--- src/rtl/blk_uart_pkg.sv ---
// Shared encodings for the framed UART transmit path: FSM states, frame field
// selects, default start-of-frame byte and the checksum accumulate helper.
package blk_uart_pkg;

  typedef enum logic [1:0] {
    s_IDLE = 2'd0,
    s_SEND = 2'd1,
    s_WAIT = 2'd2,
    s_FIN  = 2'd3
  } state_e;

  typedef enum logic [1:0] {
    F_SOF = 2'd0,
    F_LEN = 2'd1,
    F_PAY = 2'd2,
    F_CHK = 2'd3
  } field_e;

  localparam logic [7:0] SOF_DEFAULT = 8'hAA;

  // Modulo-256 checksum step; the 8-bit result drops the carry.
  function automatic logic [7:0] chk_add(input logic [7:0] acc, input logic [7:0] b);
    return acc + b;
  endfunction

endpackage

--- src/rtl/blk_frame_tx_buf.sv ---
// Payload buffer for blk_frame_tx: register file with a synchronous write port,
// combinational indexed read, and the buffered-byte count / full flag.
module blk_frame_tx_buf #(
  parameter int MAX_LEN = 16,
  parameter int CW      = 5
) (
  input  logic          clk,
  input  logic          reset,
  input  logic          wr_en_i,
  input  logic [7:0]    wr_data_i,
  input  logic          clr_i,
  input  logic [CW-1:0] rd_idx_i,
  output logic [7:0]    rd_data_o,
  output logic [CW-1:0] count_o,
  output logic          full_o
);

  // Sized to the full count range so any index value selects a real entry.
  localparam int DEPTH = 1 << CW;

  logic [7:0]    mem_q [DEPTH];
  logic [CW-1:0] count_q;
  logic [CW-1:0] count_d;
  logic          full_s;
  logic          wr_ok_s;

  // Full flag, write qualification and next count.
  always_comb begin
    full_s  = (count_q == CW'(MAX_LEN));
    wr_ok_s = wr_en_i && !full_s;
    count_d = count_q;
    if (clr_i) begin
      count_d = {CW{1'b0}};
    end else if (wr_ok_s) begin
      count_d = count_q + CW'(1);
    end else begin
      count_d = count_q;
    end
  end

  // Count register.
  always_ff @(posedge clk or negedge reset) begin
    if (!reset) begin
      count_q <= {CW{1'b0}};
    end else begin
      count_q <= count_d;
    end
  end

  // Payload storage; contents are don't-care after reset.
  always_ff @(posedge clk) begin
    if (wr_ok_s) begin
      mem_q[count_q] <= wr_data_i;
    end
  end

  assign rd_data_o = mem_q[rd_idx_i];
  assign count_o   = count_q;
  assign full_o    = full_s;

endmodule

--- src/rtl/blk_frame_tx.sv ---
// Framed transmit sequencer: emits SOF, LEN, payload and CHK one byte at a time
// over the uart_tx byte handshake, using the buffered payload.
module blk_frame_tx
  import blk_uart_pkg::*;
#(
  parameter int         MAX_LEN = 16,
  parameter logic [7:0] SOF     = SOF_DEFAULT,
  parameter int         CW      = 5
) (
  input  logic          clk,
  input  logic          reset,
  input  logic          i_wr_en,
  input  logic [7:0]    i_wr_data,
  input  logic          i_start,
  input  logic          i_tx_done,
  output logic          o_tx_dv,
  output logic [7:0]    o_tx_byte,
  output logic          o_busy,
  output logic          o_done,
  output logic          o_wr_full,
  output logic [CW-1:0] o_count
);

  state_e        state_q;
  field_e        field_q;
  logic [CW-1:0] idx_q;
  logic [CW-1:0] len_q;
  logic [7:0]    chk_q;
  logic          tx_dv_q;
  logic [7:0]    tx_byte_q;
  logic          busy_q;
  logic          done_q;

  logic          wr_en_s;
  logic          clr_s;
  logic [CW-1:0] idx_nxt_s;
  logic [CW-1:0] rd_idx_s;
  logic [7:0]    rd_data_s;
  field_e        nxt_field_s;
  logic [7:0]    nxt_byte_s;
  logic [7:0]    nxt_chk_s;
  logic [CW-1:0] nxt_idx_s;

  blk_frame_tx_buf #(
    .MAX_LEN (MAX_LEN),
    .CW      (CW)
  ) u_buf (
    .clk       (clk),
    .reset     (reset),
    .wr_en_i   (wr_en_s),
    .wr_data_i (i_wr_data),
    .clr_i     (clr_s),
    .rd_idx_i  (rd_idx_s),
    .rd_data_o (rd_data_s),
    .count_o   (o_count),
    .full_o    (o_wr_full)
  );

  // Buffer control and the field/byte/checksum that follow the current byte.
  // Start wins over a same-cycle write, so the write is masked by i_start.
  always_comb begin
    wr_en_s     = i_wr_en && (state_q == s_IDLE) && !i_start;
    clr_s       = (state_q == s_FIN);
    idx_nxt_s   = idx_q + CW'(1);
    rd_idx_s    = (field_q == F_PAY) ? idx_nxt_s : {CW{1'b0}};
    nxt_field_s = F_CHK;
    nxt_byte_s  = chk_q;
    nxt_chk_s   = chk_q;
    nxt_idx_s   = idx_q;
    case (field_q)
      F_SOF: begin
        nxt_field_s = F_LEN;
        nxt_byte_s  = 8'(len_q);
        nxt_chk_s   = chk_add(chk_q, 8'(len_q));
      end
      F_LEN: begin
        if (len_q != {CW{1'b0}}) begin
          nxt_field_s = F_PAY;
          nxt_byte_s  = rd_data_s;
          nxt_chk_s   = chk_add(chk_q, rd_data_s);
        end else begin
          nxt_field_s = F_CHK;
          nxt_byte_s  = chk_q;
        end
      end
      F_PAY: begin
        nxt_idx_s = idx_nxt_s;
        if (idx_nxt_s < len_q) begin
          nxt_field_s = F_PAY;
          nxt_byte_s  = rd_data_s;
          nxt_chk_s   = chk_add(chk_q, rd_data_s);
        end else begin
          nxt_field_s = F_CHK;
          nxt_byte_s  = chk_q;
        end
      end
      F_CHK: begin
        nxt_field_s = F_CHK;
      end
      default: begin
        nxt_field_s = F_CHK;
      end
    endcase
  end

  // Frame FSM; the strobe and byte are registered on entry to SEND so they
  // appear the cycle after start or i_tx_done.
  always_ff @(posedge clk or negedge reset) begin
    if (!reset) begin
      state_q   <= s_IDLE;
      field_q   <= F_SOF;
      idx_q     <= {CW{1'b0}};
      len_q     <= {CW{1'b0}};
      chk_q     <= 8'h00;
      tx_dv_q   <= 1'b0;
      tx_byte_q <= 8'h00;
      busy_q    <= 1'b0;
      done_q    <= 1'b0;
    end else begin
      case (state_q)
        s_IDLE: begin
          done_q <= 1'b0;
          if (i_start) begin
            state_q   <= s_SEND;
            field_q   <= F_SOF;
            idx_q     <= {CW{1'b0}};
            len_q     <= o_count;
            chk_q     <= 8'h00;
            tx_dv_q   <= 1'b1;
            tx_byte_q <= SOF;
            busy_q    <= 1'b1;
          end else begin
            tx_dv_q <= 1'b0;
          end
        end
        s_SEND: begin
          tx_dv_q <= 1'b0;
          state_q <= s_WAIT;
        end
        s_WAIT: begin
          if (i_tx_done) begin
            if (field_q == F_CHK) begin
              state_q <= s_FIN;
              done_q  <= 1'b1;
              busy_q  <= 1'b0;
            end else begin
              state_q   <= s_SEND;
              field_q   <= nxt_field_s;
              tx_byte_q <= nxt_byte_s;
              chk_q     <= nxt_chk_s;
              idx_q     <= nxt_idx_s;
              tx_dv_q   <= 1'b1;
            end
          end
        end
        s_FIN: begin
          done_q  <= 1'b0;
          state_q <= s_IDLE;
        end
        default: begin
          state_q <= s_IDLE;
          tx_dv_q <= 1'b0;
          busy_q  <= 1'b0;
          done_q  <= 1'b0;
        end
      endcase
    end
  end

  assign o_tx_dv   = tx_dv_q;
  assign o_tx_byte = tx_byte_q;
  assign o_busy    = busy_q;
  assign o_done    = done_q;

endmodule

--- config.mk ---
export PLATFORM = ihp-sg13g2
export DESIGN_NAME = blk_frame_tx
export DESIGN_NICKNAME = d
export VERILOG_FILES = /design/src/rtl/blk_uart_pkg.sv /design/src/rtl/blk_frame_tx_buf.sv /design/src/rtl/blk_frame_tx.sv
export SDC_FILE = /design/constraint.sdc
export NUM_CORES = 1
export LEC_CHECK = 0
export ABC_CLOCK_PERIOD_IN_PS = 3600
export BUFFER_PORTS_ARGS = -buffer_cell sg13g2_buf_2
export CORE_MARGIN = 22
export CORE_UTILIZATION = 67
export DETAILED_ROUTE_END_ITERATION = 7
export GPL_TIMING_DRIVEN = 0
export PLACE_DENSITY_LB_ADDON = 0.1
export SLEW_MARGIN = 30
export SYNTH_ARGS = -nofsm -noshare
export SYNTH_HDL_FRONTEND = slang
export SYNTH_SLANG_ARGS = --single-unit
--- constraint.sdc ---
create_clock -name clk -period 3.6 [get_ports clk]
set_clock_uncertainty 0.1 [all_clocks]
set_input_delay 0.36 -clock clk [delete_from_list [all_inputs] [get_ports clk]]
set_output_delay 0.36 -clock clk [all_outputs]
set_load 0.05 [all_outputs]
==> results of run 1 <==
## layout make-up
type	instances	area [µm²]
sequential	286	14000
buffer	155	1350
clock buffer	49	2030
multi-input combinational	961	11900
tie	248	1800
fill	1544	8080
timing repair buffer	138	1110
inverter	40	218
clock inverter	1	7.26
## final timing paths
| check | from | end | slack (ns) | depth (start not counted) |
|---|---|---|---|---|
| setup / recovery | idx_q[2] | chk_q[7] | 0.08 | 25 |
| hold / removal | i_wr_data[5] | u_buf.mem_q[27][5] | 0.16 | 3 |
| setup reg to reg | idx_q[2] | chk_q[7] | 0.08 | 25 |
| hold reg to reg | o_tx_byte[0] | o_tx_byte[0] | 0.18 | 2 |
| max in group asynchronous | reset | o_tx_byte[6] | 2.69 | 4 |
| min in group asynchronous | reset | o_tx_byte[3] | 0.26 | 2 |
## cells in the final DEF (no fill, tap or decap), drive strengths merged, types with 14 or more instances in the layout
master and count:
mux2 287, nand2 88, dfrbpq 286, nand3 44, nor2 77, a21oi 64, nor3 43, tiehi 248
a22oi 24, nand4 15, nand2b 29, a221oi 26, and2 17, or2 14, o21ai 126, nor2b 21
inv 41, a21o 18, buf 342
## stage by stage
step	cell area, µm²	cells	power (mW)
finish	32400	1878	9.85
CTS	32300	1871	9.71
global placement	29400	1710	6.83
global route	32400	1878	10.1
floorplan	29200	1690	6.32
detailed placement	30200	1816	6.99
## registers in the layout, summed over array words and instances (netlist names)
register       cells
field_q            2
state_q            2
o_tx_byte          8
o_tx_dv            1
idx_q              5
len_q              5
u_buf.mem_q      248
u_buf.count_o      5
chk_q              8
o_busy             1
o_done             1
## cell families after synthesis
logic type / count (synthesis) / synth area share
buffers and inverters: 195 / 0.0570
AND/OR/NAND/NOR: 389 / 0.127
flip-flops: 286 / 0.511
other: 1 / 0.000264
XOR/XNOR: 19 / 0.0101
multiplexers: 295 / 0.201
AO/OA/AOI/OAI: 258 / 0.0946
## per-layer routing
metal / up-vias / part of all wire
Metal1: 5935 / -
Metal2: 5998 / 0.44
Metal3: 932 / 0.45
Metal4: 57 / 0.11
Metal5: - / 0.0070
## critical path: cells and delay by family (launching register included)
kind / cells / cell delay [ns]
buf+inv: 13 / 1.78
compound gates: 7 / 0.76
simple gates: 4 / 0.38
flops: 1 / 0.22
mux: 1 / 0.15
## report_power, final
group,internal (mW),total (mW),switching (mW)
Sequential,4.80,4.94,0.135
Clock,1.79,2.75,0.954
Combinational,0.814,2.17,1.35
Total,7.41,9.85,2.44
## repair_timing
item	4_1_cts	5_1_grt
setup buffers	5	7
hold endpoints to repair	0	0
resized for setup	8	17
pin swaps	3	6
endpoints found under the setup margin	6	3
hold buffers	0	0
cloned	0	0
## Yosys cell counts (9+ instances only)
cell      number
a21o_1        18
a21oi_1       63
a221oi_1      26
a22oi_1       24
and2_1        17
buf_1        111
buf_2         28
buf_4         10
dfrbpq_1     286
inv_1         40
mux2_1       287
nand2_1       86
nand2b_1      29
nand3_1       44
nand3b_1      13
nand4_1       15
nor2_1        74
nor2b_1       21
nor3_1        40
nor4_1         9
o21ai_1      126
or2_1         14
xnor2_1       13
==> impl_metrics.toml, run 1 <==
[clock_network]
clk_latency_ns = 0.31
cts_max_path_buffers = 3
numCtsBuffers = 45
root_buffer = "buf_8"
cts_tree = "done"
clkSlewWorstSetupHoldPaths_ns = 0.03
cts.sinks = 286
htree_num_levels = 3

[global_route]
grt.overflow.total = 0
antenna_found_initial = 0
grt_pass1_vias = 12400
grt_pass1_wl_um = 102000
track_usage = 0.151
use_metal3 = 0.243
top_usage_layer = "Metal2"
grt_max_degree = 9
grt_use_metal2 = 0.346
metal4_usage = 0.0251

[logic_synthesis]
ys_top_cells_by_area = "dfrbpq_1 (51%), mux2_1 (19%), o21ai_1 (4.2%), buf_1 (2.9%), nand2_1 (2.3%)"
syn_area_mm2 = 0.0274
synth_top_cell_area_share = 0.511
synth_flop_cell = "dfrbpq_1"
ys_seq_elements = 286
yosysTopAreaCell = "dfrbpq_1"
yosysSeqAreaShare = 0.511
yosysWarningCount = 2
synth_area_per_cell_um2 = 19.0
synth.distinct_cells = 36
synthesis.instances = 1443

[sta]
worstMarginPinSlew_ns = 0.648
post-route-period-util = 0.979
hold_slack_ns = 0.161
drv_fanout = 0
grt_setup_unrepaired = "false"
hold_viol_final = 0
drv_slew = 0
relSlewSlack = 0.742
min_period_ns = 3.52
setup_tns_ns = 0
finalSetupViolations = 0
worst_slack_ns = 0.0761
max_freq_mhz = 284

[critical_path]
cp-end-kind = "flop"
slowest_stage = "dfrbpq_1"
critPathRequiredTime_ns = 3.68
startpoint_type = "flop"
crit_type = "reg -> reg"
cp_slowest_stage_delay_ns = 0.22
crit_path_max_fanout = 8
crit_arrival_ns = 3.61

[worst_hold_path]
worstHoldPathType = "in -> reg"

[placed_design]
io_buffers = 20
gp_congestion = 0.514
hpwlAfterDp_um = 52600
dp_worst_setup_slack_ns = -0.609

[flow_run]
cap_violations = 0

[cells_and_area]
nets = 1888
areaGrowthSynthToFinish_pct = 18.1
antenna_cells = 0
drive_above_1_share = 0.0820
fin_util = 0.800

[route]
wl_metal2_um = 30800
routed-via-count = 12900
wl_per_cell_um = 37.6
via_per_inst = 6.88
antenna_left = 0
drtIter0Drc = 1248
drc = 0
metal3_length_um = 31700
metal4_length_um = 7650
finalWirelength_um = 70600
dr.pass1.iters = 5

[die]
num_rows = 53
die_width_um = 246
io_pins = 30
fp.dieH_um = 246
fp.dieArea_mm2 = 0.0607
initial_core_util = 0.678
tap_cells = 0
core_area_mm2 = 0.0405

[power_and_ir_drop]
ir_worst_vdd_mv = 10.2
power.density_mw_per_mm2 = 304
p_leak_nw = 726

[outcome]
status = "completed"
No activity file was read; power rests on OpenSTA's default activity.
==> run 2: changes to the inputs <==
--- a/config.mk
+++ b/config.mk
@@ -8,11 +8,13 @@
 export ABC_CLOCK_PERIOD_IN_PS = 3600
 export BUFFER_PORTS_ARGS = -buffer_cell sg13g2_buf_2
 export CORE_MARGIN = 22
-export CORE_UTILIZATION = 67
+export CORE_UTILIZATION = 66
+export CTS_CLUSTER_SIZE = 7
 export DETAILED_ROUTE_END_ITERATION = 7
 export GPL_TIMING_DRIVEN = 0
 export PLACE_DENSITY_LB_ADDON = 0.1
 export SLEW_MARGIN = 30
 export SYNTH_ARGS = -nofsm -noshare
 export SYNTH_HDL_FRONTEND = slang
+export SYNTH_HIERARCHICAL = 1
 export SYNTH_SLANG_ARGS = --single-unit
==> run 2 against run 1 <==
Sequential power grew 2%. Flip-flop and latch count is the same. Critical path depth is the same. Final cell count shrank 19%. Core utilization grew 0.51 points. Design area decreased by 2.9%. Count of clock-buffer cells in the layout up 8. Combinational power down 20%. Synthesized area down 4.6%. Via count decreased by 23%. Clock power increased by 13%.
==> impl_metrics.toml, run 2 <==
[global_route]
grt_max_degree = 9
grt.overflow.total = 0
antenna_found_initial = 0
grt_pass1_vias = 10100
grt_pass1_wl_um = 79600
track_usage = 0.120

[outcome]
status = "completed"

[power_and_ir_drop]
ir_worst_vdd_mv = 5.19
power.density_mw_per_mm2 = 314
finalPower_mw = 9.86
p_leak_nw = 737

[placed_design]
io_buffers = 21
hpwlAfterDp_um = 40000
postPlaceCellArea_mm2 = 0.0286
gp_congestion = 0.477

[critical_path]
cp-end-kind = "flop"
crit_path_max_fanout = 8
crit_type = "reg -> reg"
reg2reg_from = "idx_q[0]"
cp_slowest_stage_delay_ns = 0.23
slowest_stage = "mux4_1"
startpoint_type = "flop"
crit_start = "idx_q[0]"
crit_arrival_ns = 3.53
critPathRequiredTime_ns = 3.70

[cells_and_area]
layout_commonest_cell = "dfrbpq_1"
regMostFlops = "u_buf/mem_q"
multiInputGateArea_mm2 = 0.0106
final_cell_mix = "dfrbpq_1 (286), mux2_1 (282), tiehi (248), buf_1 (109), mux4_1 (56)"
nets = 1536
areaGrowthSynthToFinish_pct = 20.2
final_area_mm2 = 0.0315
drive_above_1_share = 0.124
register_area_mm2 = 0.0140
antenna_cells = 0
largest_reg_flops = 248
n_fill_cell = 1322

[worst_hold_path]
worstHoldPathType = "in -> reg"
hold_start = "i_start"

[die]
core_area_mm2 = 0.0391
num_rows = 52
io_pins = 30
die_width_um = 243
initial_core_util = 0.670
tap_cells = 0
fp.dieArea_mm2 = 0.0591
fp.dieH_um = 243

[logic_synthesis]
synth.most_common_cell = "dfrbpq_1"
yosysWarningCount = 5
syn_area_mm2 = 0.0262
synth_flop_cell = "dfrbpq_1"
ys_seq_elements = 286
yosysTopAreaCell = "dfrbpq_1"
synth_area_per_cell_um2 = 23.5
ys_top_cells_by_count = "dfrbpq_1 (286), mux2_1 (283), mux4_1 (56), nor2_1 (54), nand2_1 (48)"
synthesis.instances = 1113
synth_top_cell_area_share = 0.535
yosysSeqAreaShare = 0.535
ys_top_cells_by_area = "dfrbpq_1 (54%), mux2_1 (20%), mux4_1 (8.2%), buf_8 (1.8%), o21ai_1 (1.6%)"
synth.distinct_cells = 36

[route]
metal3_length_um = 22400
dr.pass1.iters = 5
metal4_length_um = 2910
routed-via-count = 9950
wl_metal2_um = 28500
drc = 0
finalWirelength_um = 53900
wl_per_cell_um = 35.3
via_per_inst = 6.51
antenna_left = 0
drtIter0Drc = 731

[sta]
drv_fanout = 0
relSlewSlack = 0.814
drv_slew = 0
hold_viol_final = 0
finalSetupViolations = 0
hold_slack_ns = 0.113
min_period_ns = 3.43
max_freq_mhz = 291
worstMarginPinSlew_ns = 0.466
post-route-period-util = 0.953

[clock_network]
root_buffer = "buf_8"
numCtsBuffers = 50
cts_hold_buf = 0
clk_latency_ns = 0.32
cts.sinks = 286
cts_max_path_buffers = 3
clkSlewWorstSetupHoldPaths_ns = 0.03
cts_tree = "done"
htree_num_levels = 3

[flow_run]
cap_violations = 0
## run 2: cell count changes after synthesis, moves of 35 or more
| cell | delta |
|---|---|
| mux4_1 | +48 |
| nand2_1 | -38 |
| a21oi_1 | -35 |
| o21ai_1 | -81 |
| buf_1 | -68 |
## run 2: layer usage
| metal | track usage | up-vias | share of wire |
|---|---|---|---|
| Metal3 | 0.180 | 382 | 0.42 |
| Metal2 | 0.308 | 4691 | 0.53 |
| Metal1 | - | 4866 | - |
| Metal5 | 0.000707 | - | 0.0018 |
| Metal4 | 0.00826 | 11 | 0.054 |
## run 2: worst max-delay path, delay by kind of cell, from the launching register on
kind | cells | cell delay, ns
compound gates | 6 | 0.67
xor+xnor | 2 | 0.30
buf+inv | 7 | 0.86
flops | 1 | 0.19
mux | 3 | 0.55
simple gates | 7 | 0.63
## run 2: cell type report
cell class / count / area share
tie: 248 / 0.0572
clock inverter: 1 / 0.000173
sequential: 286 / 0.445
inverter: 28 / 0.00496
buffer: 109 / 0.0450
multi-input combinational: 688 / 0.338
timing repair buffer: 112 / 0.0335
clock buffer: 57 / 0.0759
## run 2: timing repair
action | CTS | global route
gates resized for setup | 33 | 28
pin swaps | 4 | 9
cloned | 0 | 0
setup buffers | 5 | 18
endpoints found under the setup margin | 6 | 3
## run 2: worst paths after layout
kind	endpoint	slack, ns	cells past startpoint
setup / recovery	chk_q[7]	0.17	25
hold / removal	field_q[1]	0.11	2
setup reg to reg	chk_q[7]	0.17	25
hold reg to reg	o_tx_byte[6]	0.18	2
max in group asynchronous	u_buf/count_o[2]	2.71	4
min in group asynchronous	o_tx_byte[3]	0.37	3
## run 2: power breakdown
group / internal (mW) / switching, mW
clock: 2.11 / 1.00
sequential: 4.84 / 0.175
combinational: 0.807 / 0.933
total: 7.75 / 2.11
## run 2: logic make-up after synthesis
logic type / Yosys count / share of synthesized area
multiplexers: 339 / 0.278
flip-flops: 286 / 0.535
AND/OR/NAND/NOR: 204 / 0.0668
buffers and inverters: 138 / 0.0598
AO/OA/AOI/OAI: 132 / 0.0529
XOR/XNOR: 13 / 0.00721
other: 1 / 0.000277
## run 2: metrics by stage
stage	TNS (ns)	worst slack, ns	std cells	utilization
6_report	0	0.167	1529	0.806
5_1_grt	-0.0104	-0.0104	1529	0.806
4_1_cts	0	0.0218	1512	0.798
3_5_place_dp	-3.17	-0.819	1449	0.733
3_3_place_gp	-0.0412	-0.0412	1381	0.721
2_1_floorplan	0	0.679	1360	-
==> run 3: changes to the inputs <==
--- a/config.mk
+++ b/config.mk
@@ -5,7 +5,7 @@
 export SDC_FILE = /design/constraint.sdc
 export NUM_CORES = 1
 export LEC_CHECK = 0
-export ABC_CLOCK_PERIOD_IN_PS = 3600
+export ABC_CLOCK_PERIOD_IN_PS = 4200
 export BUFFER_PORTS_ARGS = -buffer_cell sg13g2_buf_2
 export CORE_MARGIN = 22
 export CORE_UTILIZATION = 66
==> constraint.sdc (replaced) <==
create_clock -name clk -period 4.2 [get_ports clk]
set_clock_uncertainty 0.1 [all_clocks]
set_input_delay 0.42 -clock clk [delete_from_list [all_inputs] [get_ports clk]]
set_output_delay 0.42 -clock clk [all_outputs]
set_load 0.05 [all_outputs]
==> run 3 against run 2 <==
Routed wire length is 0.75% lower. Register-to-register slack better by 0.13 ns. Highest routed layer unchanged. Clock power is 14% lower. Sequential power is 14% lower. Critical endpoint unchanged. Hold slack better by 0.057 ns. First-iteration DRC count is 1.6% lower. Non-clock buffer count is 20 lower. Flip-flop and latch count stayed put. Die area stayed put. Combinational power is 17% lower.
==> impl_metrics.toml, run 3 (synthesis results as in run 2) <==
[outcome]
status = "completed"

[die]
die_width_um = 243
core_area_mm2 = 0.0391
io_pins = 30
num_rows = 52
initial_core_util = 0.670
tap_cells = 0
fp.dieH_um = 243
fp.dieArea_mm2 = 0.0591

[worst_hold_path]
worstHoldPathType = "in -> reg"

[cells_and_area]
largest_reg_flops = 248
nets = 1516
layout_commonest_cell = "dfrbpq_1"
n_fill_cell = 1355
regMostFlops = "u_buf/mem_q"
register_area_mm2 = 0.0140
areaGrowthSynthToFinish_pct = 18.8
multiInputGateArea_mm2 = 0.0106
drive_above_1_share = 0.109
antenna_cells = 0
final_cell_mix = "dfrbpq_1 (286), mux2_1 (283), tiehi (248), buf_1 (103), mux4_1 (56)"

[route]
finalWirelength_um = 53500
metal3_length_um = 22300
metal4_length_um = 3230
drc = 0
wl_metal2_um = 27800
wl_per_cell_um = 35.5
routed-via-count = 9885
dr.pass1.iters = 5
via_per_inst = 6.55
antenna_left = 0
drtIter0Drc = 719

[power_and_ir_drop]
switching_power_mw = 1.79
ir_worst_vdd_mv = 4.65
swShare = 0.213
p_comb_frac = 0.171
finalPower_mw = 8.40
internal_power_mw = 6.60
p_leak_nw = 750
seq_power_share = 0.512
clockPowerShare = 0.317
power.density_mw_per_mm2 = 270

[sta]
worstMarginPinSlew_ns = 0.453
finalSetupViolations = 0
drv_fanout = 0
drv_slew = 0
setup_tns_ns = 0
relSlewSlack = 0.819
post-route-period-util = 0.930
min_period_ns = 3.90
grt_setup_unrepaired = "false"
max_freq_mhz = 256
hold_viol_final = 0

[critical_path]
crit_type = "reg -> reg"
cp_slowest_stage_delay_ns = 0.24
slowest_stage = "mux2_1"
critPathRequiredTime_ns = 4.30
crit_path_max_fanout = 8
crit_arrival_ns = 4.01
startpoint_type = "flop"
cp-end-kind = "flop"
crit_family = "buffers and inverters"
path_buf_inv = 7
worstPathCellList = "buf_1 > buf_1 > nand2_2 > a21oi_2 > buf_8 > buf_8 > buf_2 > buf_4 > buf_2 > mux4_1 > mux4_1 > mux2_1 > a21o_1 > mux2_1 > a221oi_1 > nor2_1 > a22oi_1 > a21o_1 > nand3_1 > xor2_1 > mux2_1 > a21o_1"

[clock_network]
numCtsBuffers = 50
cts.sinks = 286
clkSlewWorstSetupHoldPaths_ns = 0.03
htree_num_levels = 3
cts_hold_buf = 0
clk_latency_ns = 0.32
cts_tree = "done"
cts_max_path_buffers = 3
root_buffer = "buf_8"

[global_route]
antenna_found_initial = 0
grt.overflow.total = 0
grt_pass1_wl_um = 79300
grt_pass1_vias = 10100
track_usage = 0.120
grt_max_degree = 9

[placed_design]
hpwlAfterDp_um = 40000
io_buffers = 21
gp_congestion = 0.477

[flow_run]
cap_violations = 0
[run 3: area by class of cell]
cell class | instances | area share
sequential | 286 | 0.451
multi-input combinational | 688 | 0.341
clock buffer | 57 | 0.0769
tie | 248 | 0.0579
buffer | 110 | 0.0455
timing repair buffer | 91 | 0.0231
inverter | 28 | 0.00490
clock inverter | 1 | 0.000175
[run 3: per-layer routing]
| layer | GRT usage | part of all wire | up-vias |
|---|---|---|---|
| Metal1 | - | - | 4824 |
| Metal2 | 0.307 | 0.52 | 4661 |
| Metal3 | 0.179 | 0.42 | 388 |
| Metal4 | 0.00841 | 0.060 | 12 |
| Metal5 | 0.000707 | 0.0020 | - |
[run 3: metrics by stage]
step	hold slack (ns)	util	area (µm²)	worst slack, ns	instances
3_5_place_dp	0.176	0.733	28600	-0.219	1449
6_report	0.170	0.796	31100	0.295	1509
4_1_cts	0.145	0.795	31100	0.105	1507
5_1_grt	0.137	0.796	31100	0.0583	1509
3_3_place_gp	0.173	0.721	28200	0.559	1381
2_1_floorplan	0.193	-	28000	1.28	1360
[run 3: worst paths after layout]
path	start	end	slack [ns]	cells past startpoint
max	field_q[1]	chk_q[7]	0.30	22
min	i_start	field_q[1]	0.17	2
max reg2reg	field_q[1]	chk_q[7]	0.30	22
min reg2reg	o_tx_byte[6]	o_tx_byte[6]	0.18	2
max in group asynchronous	reset	o_done	3.27	4
min in group asynchronous	reset	o_tx_byte[3]	0.43	3
[run 3: power groups by stage]
stage / sequential [mW] / combinational [mW] / clock (mW)
after floorplan: 4.35 / 0.958 / 0
after global placement: 4.31 / 1.32 / 0
after detailed placement: 4.33 / 1.40 / 0
after CTS: 4.30 / 1.41 / 2.66
after global routing: 4.32 / 1.55 / 2.75
final: 4.30 / 1.44 / 2.66
[run 3: worst reg2reg max path: stages, from the launching register on]
cell and delay (ns):
dfrbpq_1 0.21, buf_1 0.11, buf_1 0.18, nand2_2 0.14, a21oi_2 0.15, buf_8 0.12, buf_8 0.08, buf_2 0.21
buf_4 0.18, buf_2 0.19, mux4_1 0.23, mux4_1 0.20, mux2_1 0.24, a21o_1 0.15, mux2_1 0.12, a221oi_1 0.23
nor2_1 0.13, a22oi_1 0.13, a21o_1 0.14, nand3_1 0.09, xor2_1 0.14, mux2_1 0.20, a21o_1 0.10
[run 3: timing repair]
action | in CTS | in global routing
gates resized for setup | 9 | 4
pin swaps | 0 | 1
endpoints found under the setup margin | 3 | 2
cloned | 0 | 0
setup buffers | 0 | 2
